[src/rtl/control_seq.sv]
// control_seq: instruction sequencer with FETCH/EXEC/WAIT/HALT states and memory wait stretching
module control_seq #(
   parameter int MEM_WAIT = 0,
   parameter bit ENABLE_HALT = 1
) (
   input  logic       clk,
   input  logic       reset_n,
   input  logic       run,
   input  logic [7:0] mem_data,
   input  logic       alu_zero,
   input  logic       alu_carry,
   output logic       load_ir,
   output logic       load_pc,
   output logic       load_a,
   output logic       load_b,
   output logic       load_x,
   output logic       do_out,
   output logic       store_mem,
   output logic       assert_m,
   output logic       assert_e,
   output logic       assert_a,
   output logic       assert_x,
   output logic       immediate,
   output logic       do_subtract,
   output logic       do_jump,
   output logic       pc_inc,
   output logic [1:0] phase,
   output logic       halted
);
   typedef enum logic [1:0] {FETCH = 2'd0, EXEC = 2'd1, MWAIT = 2'd2, HALT = 2'd3} state_t;
   state_t state;
   logic [7:0] irQ;
   logic zeroQ, carryQ;
   logic [2:0] waitCnt;
   logic [1:0] src;
   logic [2:0] dest;
   logic isHalt, isMem, stretch, fetch, active, lastCyc, commit, jumpCtl;
   assign src = irQ[5:4];
   assign dest = irQ[3:1];
   assign isHalt = ENABLE_HALT && dest == 3'd7;
   assign isMem = src == 2'd0 || dest == 3'd5;
   assign stretch = isMem && MEM_WAIT != 0;
   assign fetch = state == FETCH && run && reset_n;
   assign active = (state == EXEC || state == MWAIT) && !isHalt;
   assign lastCyc = state == EXEC ? !stretch : waitCnt <= 3'd1;
   assign commit = active && lastCyc;
   assign jumpCtl = (irQ[6] && zeroQ) || (irQ[7] && carryQ) || (irQ[6] && irQ[7]);
   assign do_jump = commit && dest == 3'd1 && jumpCtl;
   assign load_pc = do_jump;
   assign load_a = commit && dest == 3'd2;
   assign load_x = commit && dest == 3'd3;
   assign load_b = commit && dest == 3'd4;
   assign store_mem = commit && dest == 3'd5;
   assign do_out = commit && dest == 3'd6;
   assign load_ir = fetch;
   assign assert_m = fetch || (active && src == 2'd0);
   assign assert_e = active && src == 2'd1;
   assign assert_a = active && src == 2'd2;
   assign assert_x = active && src == 2'd3;
   assign immediate = active && !irQ[0];
   assign do_subtract = active && irQ[6];
   assign pc_inc = fetch || (commit && !irQ[0] && isMem && !do_jump);
   assign phase = state;
   assign halted = state == HALT;
   always_ff @(posedge clk or negedge reset_n) begin
      if (!reset_n) begin
         state <= FETCH;
         irQ <= 8'h00;
         zeroQ <= 1'b0;
         carryQ <= 1'b0;
         waitCnt <= 3'd0;
      end else begin
         if (load_a) begin
            zeroQ <= alu_zero;
            carryQ <= alu_carry;
         end
         case (state)
            FETCH: if (run) begin
               irQ <= mem_data;
               state <= EXEC;
            end
            EXEC: begin
               waitCnt <= 3'(MEM_WAIT);
               state <= isHalt ? HALT : stretch ? MWAIT : FETCH;
            end
            MWAIT: if (waitCnt <= 3'd1) state <= FETCH; else waitCnt <= waitCnt - 3'd1;
            default: state <= HALT;
         endcase
      end
   end
endmodule
[config.mk]
export PLATFORM = asap7
export DESIGN_NAME = control_seq
export DESIGN_NICKNAME = d
export VERILOG_FILES = /design/src/rtl/control_seq.sv
export SDC_FILE = /design/constraint.sdc
export NUM_CORES = 1
export LEC_CHECK = 0
export ABC_AREA = 1
export ABC_CLOCK_PERIOD_IN_PS = 175
export CORE_MARGIN = 1
export CORE_UTILIZATION = 40
export CORNER = BC
export CTS_CLUSTER_DIAMETER = 20
export CTS_CLUSTER_SIZE = 12
export DETAILED_ROUTE_END_ITERATION = 8
export DONT_BUFFER_PORTS = 1
export PLACE_DENSITY = 0.62
export SYNTH_ARGS = -nofsm -noshare
export SYNTH_HDL_FRONTEND = slang
export SYNTH_SLANG_ARGS = --single-unit
[constraint.sdc]
# times in ps, capacitances in fF
create_clock -name clk -period 175 [get_ports clk]
set_input_delay 8.75 -clock clk [delete_from_list [all_inputs] [get_ports clk]]
set_output_delay 8.75 -clock clk [all_outputs]
set_load 0.5 [all_outputs]
==> metrics.txt, run 1 <==
status complete, but fails checks; failing checks negative setup slack; Power Density between 9000 and 10000 nW/µm²; Data required, critical path roughly 170 ps; worst relative slew slack 84.4%; crit path time final ~180 ps; register area share after synthesis approximately 38%; clk slew on worst S/H paths 21 ps; routed len/inst about 1.4 µm; Slew Viols, Final 0; commonest non-fill, non-tap cell in the layout BUFx2; routed wire length roughly 310 µm; die area approximately 66 µm²; DR iter-0 viols 20; wl on M2 112 µm; Top Ports 31; Port Buffers 0; largest net degree at the start of global routing 19; routed wl M3 about 150 µm; Internal between 0.1 and 0.15 mW; unrepaired setup endpoints after global routing true; total power draw between 0.15 and 0.2 mW; fmax ~5400 MHz; switching share of power 26.7%; combinational share of power 9.0%; Seq pwr share a little over half; routed wl M4 about 27 µm; Clk pwr share between 30% and 40%; non-filler cells, final 213; Syn Area/Cell about 0.14 µm²; n_diodes 0; Die H 8.14 µm; fin crit share 105%; number of synthesized register bits 15; P_leak roughly 13 nW; crit end category output port; Data arrival, critical path 176 ps; setup ws final -9.34 ps; share of layout cells above drive strength 1 between 40% and 50%; clk buf depth 2; drc violations 0; Placed Cells 166; critical path class register to output port; Max VDD drop 2.85 mV; CTS Sinks 15; Total GRT Usage 5.94%; core area 36.2 µm²; # setup viols final 6; total grt overflow 0; crit-path max FO 4; Die X roughly 8.1 µm; H-tree depth 1; synth unique cells 28; Clk Latency, worst-skew pair between 30 and 40 ps; row count 22; Warnings, synthesis 1; Sw Pwr slightly above 0.05 mW; GP Congestion roughly 0.5; depth of the most critical reg-to-reg path 7; clk root buf BUFx2; post-route ant nets 0; commonest cells after routing, fill and taps aside 35 x BUFx2, 17 x NOR2x1, 15 x DFFASRHQNx1, 15 x TIEHIx1, 14 x BUFx3; P&R area growth vs syn 35.8%; drt via density 5.30; Final Cell Area about 20 µm²; Max-cap violations 0; HP Class input port to asynchronous set/reset pin; Post-DP Area roughly 17 µm²; Initial Util between 40% and 50%; Post-Syn Instances 110; TritonCTS clock tree done; Cell Area, Synth roughly 15 µm²; final hold violations 0; First-pass DRT Iterations 2; Worst-Margin Slew 49.8 ps; highest metal used M5; Via Count around 1.1k; Clock Skews 2.29 ps; CTS buffer count 3; Final nets 183; startpoint types register; HPWL after detailed placement about 210 µm; vias in the first global route 1096; first-pass GRT wire length roughly 490 µm
power by group through the flow:
stage | combinational, mW | clock, mW | sequential [mW]
final | 0.0173 | 0.0731 | 0.102
after global routing | 0.0183 | 0.0769 | 0.102
after CTS | 0.0170 | 0.0739 | 0.102
after detailed placement | 0.00298 | 0 | 0.105
after global placement | 0.00298 | 0 | 0.105
after floorplan | 0.00298 | 0 | 0.105
registers in the layout, indices dropped and copies added (netlist names):
register  flops
carryQ        1
irQ           8
phase         2
waitCnt       3
zeroQ         1
what timing repair did:
item | CTS | global route
setup endpoints to repair | 13 | 13
pin swaps | 4 | 4
resized for setup | 5 | 0
hold buffers | 31 | 0
hold endpoints to repair | 25 | 0
setup buffers | 12 | 0
metal layers:
layer  track usage [%]  up-vias
M3                11.8       58
M1                   -      444
M2                12.5      610
M7                   0        -
M6                   0        0
M4                2.11       17
M5                2.73        0
Yosys cell counts (all sizes together):
cell        n  area share [%]
NOR2       19              12
INV        16             5.1
DFFASRHQN  15              38
AO21       11             6.4
NAND2      11             7.6
AND3        8             5.4
BUF         7             5.1
AND2        5             2.9
NAND3       4             5.1
OAI21       4             3.1
NOR3        2             3.0
AND5        1            0.77
AO32        1            0.77
AOI22       1            0.97
OA21        1            0.68
OAI22       1            0.97
TIEHI       1            0.29
XNOR2       1             1.2
XOR2        1             1.1
critical path: stages, from the launching register on:
cell,delay [ps]
DFFASRHQNx1,49
BUFx6f,19
XOR2x2,30
NAND2x2,12
NOR2x1,12
AND3x1,19
through the flow:
stage,setup slack [ps],TNS [ps],hold slack (ps),util (%)
finish,-9.34,-32.8,1.12,56.4
global route,-14.4,-75.7,1.50,56.4
global placement,10.6,0,-7.67,45.9
detailed placement,6.96,0,-7.72,45.9
CTS,-7.15,-20.8,1.70,56.4
floorplan,12.5,0,-8.15,-
worst paths after layout:
kind | start | endpoint | slack (ps)
hold / removal | reset_n | phase[0] | 1
min in group clk | alu_carry | carryQ | 2
setup reg to reg | phase[1] | carryQ | 7
setup / recovery | phase[1] | store_mem | -9
hold reg to reg | zeroQ | zeroQ | 47
max in group asynchronous | reset_n | irQ[3] | 160
final cells by class:
type | instances | area (µm²)
sequential | 15 | 5.69
tap | 44 | 1.28
clock buffer | 4 | 0.292
tie | 15 | 0.656
multi-input combinational | 71 | 7.84
inverter | 16 | 0.773
fill | 199 | 15.8
timing repair buffer | 48 | 3.92
cell families after synthesis:
logic type | share of synthesized area, %
compound gates | 12.9
xor+xnor | 2.23
buf+inv | 10.3
flops | 37.8
other cells | 0.290
simple gates | 36.6
No activity file was read; power rests on OpenSTA's default activity.
==> inputs of run 2 (changes only) <==
Settings changed: CORE_UTILIZATION 40 to 39, PLACE_DENSITY 0.62 to 0.61.
==> run 2 against run 1 <==
The flow still finishes with violations (negative setup slack). Largest cell class unchanged. Clock power fell by 0.5%. Critical endpoint is now load_a. Routed wire length fell by 2.6%. Combinational power barely moved.
==> metrics.txt, run 2 (synthesis gave the netlist of run 1 again) <==
crit-path max FO 5; max FFs per register 8; Clock Skews 2.17 ps; core area around 37 µm²; CP top delay family flip-flops; # setup viols final 10; First-pass DRT Iterations 2; commonest cells after routing, fill and taps aside 35 x BUFx2, 16 x NOR2x1, 15 x DFFASRHQNx1, 15 x TIEHIx1, 12 x INVx1; crit path time final 185 ps; routed wire length between 200 and 300 µm; vias in the first global route approximately 1.1k; Port Buffers 0; clk slew on worst S/H paths between 15 and 20 ps; die area around 67 µm²; non-filler cells, final 210; setup ws final -10.2 ps; startpoint types register; Slowest Stage Delay on Critical Path between 60 and 70 ps; Top Ports 31; Slew Viols, Final 0; first-pass GRT wire length around 500 µm; CP bufs+invs 1; Final nets 180; Max VDD drop between 2 and 3 mV; drt via density around 5.3; drc violations 0; DR iter-0 viols 22; CP cell instances XNOR2x1 > NOR2x2 > NAND3x2 > BUFx6f > NOR2x2; Data required, critical path roughly 170 ps; Initial Util approximately 41%; Worst-Margin Slew approximately 50 ps; crit end category output port; failing checks negative setup slack; P_leak around 13 nW; Via Count ~1.1k; TritonCTS clock tree done; fmax roughly 5400 MHz; largest net degree at the start of global routing 19; Placed Cells 168; HPWL after detailed placement 220 µm; Reg with most FFs irQ; post-route ant nets 0; total grt overflow 0; clk root buf BUFx2; Max-cap violations 0; fin crit share 106%; GP Congestion slightly above 0.5; commonest non-fill, non-tap cell in the layout BUFx2; total power draw between 0.15 and 0.2 mW; Total GRT Usage 5.90%; unrepaired setup endpoints after global routing true; clk buf depth 2; Data arrival, critical path around 180 ps; worst relative slew slack 84.2%; CP max-delay cell DFFASRHQNx1; CTS Sinks 15; n_diodes 0; critical path class register to output port; status complete, but fails checks; Power Density approximately 9500 nW/µm²; row count 22; share of layout cells above drive strength 1 41.6%; routed len/inst about 1.4 µm; CTS buffer count 3; P&R area growth vs syn 34.0%; H-tree depth 1; final worst hold slack about 1.8 ps; Clk Latency, worst-skew pair about 32 ps; most frequent cell on the critical path NOR2x2; Layout Utilization around 55%; Die X between 8 and 9 µm; Die H 8.21 µm; final hold violations 0; HP Class input port to asynchronous set/reset pin
[run 2: where the power goes]
part           switching (mW)  leakage [nW]  internal [mW]
registers                   0          1.86          0.102
clock network          0.0422         0.174         0.0305
logic                 0.00854          10.6        0.00866
total                  0.0507          12.6          0.141
[run 2: final timing paths]
check,cells after the start,slack (ps),startpoint,end
max in group asynchronous,3,161,reset_n,zeroQ
min,3,2,reset_n,waitCnt[0]
min in group clk,4,2,alu_zero,zeroQ
max,5,-10,phase[0],load_a
min reg2reg,3,47,zeroQ,zeroQ
max reg2reg,6,2,phase[0],waitCnt[1]
[run 2: layout make-up]
class | instances | area [µm²]
tap | 44 | 1.28
fill | 206 | 16.4
sequential | 15 | 5.69
multi-input combinational | 71 | 7.84
tie | 15 | 0.656
inverter | 16 | 0.787
clock buffer | 4 | 0.292
timing repair buffer | 45 | 3.63
[run 2: repair_timing]
item,4_1_cts,5_1_grt
gates resized for setup,2,2
hold buffers,31,0
setup buffers,5,2
pin swaps,6,2
gates cloned,0,0
endpoints found under the hold margin,25,0
setup endpoints to repair,9,13
[run 2: routing by layer]
| metal | vias up | GRT usage (%) | routed length [µm] |
|---|---|---|---|
| M2 | 598 | 12.2 | 106 |
| M5 | 0 | 2.90 | 17 |
| M7 | - | 0 | 0 |
| M4 | 20 | 2.33 | 31 |
| M6 | 0 | 0 | 0 |
| M3 | 58 | 11.7 | 142 |
| M1 | 438 | - | - |
[run 2: stage by stage]
step | setup TNS (ps) | setup WS, ps | instance area, µm²
2_1_floorplan | 0 | 12.5 | 15.7
3_3_place_gp | 0 | 17.5 | 16.8
3_5_place_dp | 0 | 15.3 | 16.8
4_1_cts | -65.0 | -11.7 | 19.8
5_1_grt | -120 | -15.7 | 20.2
6_report | -59.4 | -10.2 | 20.2
[run 2: worst min-delay path, cell delays in order]
cell and delay, ps:
BUFx2 10, BUFx2 11, BUFx2 27
==> inputs of run 3 (changes only) <==
Settings changed: CORE_ASPECT_RATIO from default to 1.2.
==> run 3 against run 2 <==
The flow still finishes with violations (negative setup slack). Combinational power up 9%. Clock power is 1% higher. Sequential power barely moved. Count of clock-buffer cells in the layout unchanged. Critical path depth is the same. Final area is 6.3% higher. Largest cell class unchanged. Critical endpoint is now do_out. Via count up 3.1%.
==> metrics.txt, run 3 (synthesis gave the netlist of run 1 again) <==
status complete, but fails checks; failing checks negative setup slack; routed len/inst ~1.4 µm; P_leak ~14 nW; n_diodes 0; core area about 36 µm²; drc violations 0; Initial Util 41.4%; share of layout cells above drive strength 1 46.6%; Clock Skews 2.74 ps; Slew Viols, Final 0; unrepaired setup endpoints after global routing true; CTS Sinks 15; worst relative slew slack a little over four fifths; Die X 7.67 µm; HPWL after detailed placement ~230 µm; CTS buffer count 3; commonest cells after routing, fill and taps aside 38 x BUFx2, 21 x BUFx3, 17 x NOR2x1; startpoint types register; setup ws final -8.30 ps; DR iter-0 viols 22; die area a little under 70 µm²; clk slew on worst S/H paths between 20 and 25 ps; crit-path max FO 4; Clk Latency, worst-skew pair about 32 ps; First-pass DRT Iterations 4; fin crit share 105%; routed wl M4 between 30 and 40 µm; crit path time final about 180 ps; max FFs per register 8; H-tree depth 1; critical path class register to output port; clk root buf BUFx2; Reg with most FFs irQ; wl on M2 roughly 110 µm; GP Congestion roughly 0.52; commonest non-fill, non-tap cell in the layout BUFx2; drt via density 5.08; routed wl M3 between 150 and 200 µm; Worst-Margin Slew 48.6 ps; P&R area growth vs syn 42.4%; Die H just under 9 µm; routed wire length about 320 µm; Max-cap violations 0; Final nets between 150 and 200; Max VDD drop roughly 3.2 mV; # setup viols final 9; post-route ant nets 0; final worst hold slack 2.70 ps; row count 24; Port Buffers 0; final hold violations 0; Data arrival, critical path approximately 170 ps; first-pass GRT wire length 524 µm; Via Count between 1k and 1.5k; clk buf depth 2; Top Ports 31; fmax approximately 5500 MHz; HP Class input port to asynchronous set/reset pin; Total GRT Usage under 10%; total grt overflow 0; Power Density 9040 nW/µm²; DP Worst Slack around 12 ps; crit end category output port; vias in the first global route approximately 1.2k; Data required, critical path about 170 ps; TritonCTS clock tree done; largest net degree at the start of global routing 16
-- run 3: cell types whose count changed in the layout (fill, tap and decap cells not counted), sizes merged --
cell / before / now
BUF: 49 / 61
-- run 3: final timing paths --
| check | slack, ps | cells past startpoint | to | from |
|---|---|---|---|---|
| worst max-delay path | -8 | 5 | do_out | phase[1] |
| worst min-delay path | 3 | 3 | carryQ | reset_n |
| worst max register to register | -2 | 8 | zeroQ | irQ[2] |
| worst min register to register | 49 | 3 | zeroQ | zeroQ |
| max in group asynchronous | 159 | 3 | irQ[5] | reset_n |
| min in group clk | 10 | 4 | irQ[2] | mem_data[2] |
-- run 3: per-layer routing --
metal / part of all wire, % / vias up / global-route usage (%)
M4: 9.7 / 21 / 2.16
M7: 0 / - / 0
M1: - / 462 / -
M5: 4.7 / 0 / 2.29
M6: 0 / 0 / 0
M3: 52 / 66 / 13.0
M2: 33 / 600 / 12.7
-- run 3: critical path, stage by stage, from the launching register on --
cell	delay, ps
DFFASRHQNx1	48
BUFx3	21
XOR2x2	30
NAND2x2	12
NOR2x1	11
AND3x1	19
-- run 3: what timing repair did --
action,in CTS,in global routing
setup buffers,12,4
cloned,0,0
endpoints found under the setup margin,9,13
pin swaps,7,5
gates resized for setup,3,3
hold endpoints to repair,26,2
hold buffers,32,2
-- run 3: metrics by stage --
| stage | instances | setup TNS (ps) | total power [mW] | area, µm² | utilization, % |
|---|---|---|---|---|---|
| floorplan | 124 | 0 | 0.108 | 15.7 | - |
| global route | 226 | -132 | 0.201 | 21.4 | 58.9 |
| finish | 226 | -38.4 | 0.194 | 21.4 | 58.9 |
| global placement | 172 | 0 | 0.108 | 16.9 | 46.5 |
| CTS | 220 | -54.8 | 0.194 | 20.8 | 57.2 |
| detailed placement | 172 | 0 | 0.108 | 16.9 | 46.5 |
-- run 3: cell type report --
class                      instances  area (µm²)
fill                             189        14.9
multi-input combinational         71        8.02
sequential                        15        5.69
timing repair buffer              57        4.61
tap                               48        1.40
inverter                          16       0.787
tie                               15       0.656
clock buffer                       4       0.292
-- run 3: report_power, final --
group	switching [mW]	internal (mW)	total, mW
logic	0.00903	0.00978	0.0188
clock network	0.0430	0.0305	0.0735
registers	0	0.102	0.102
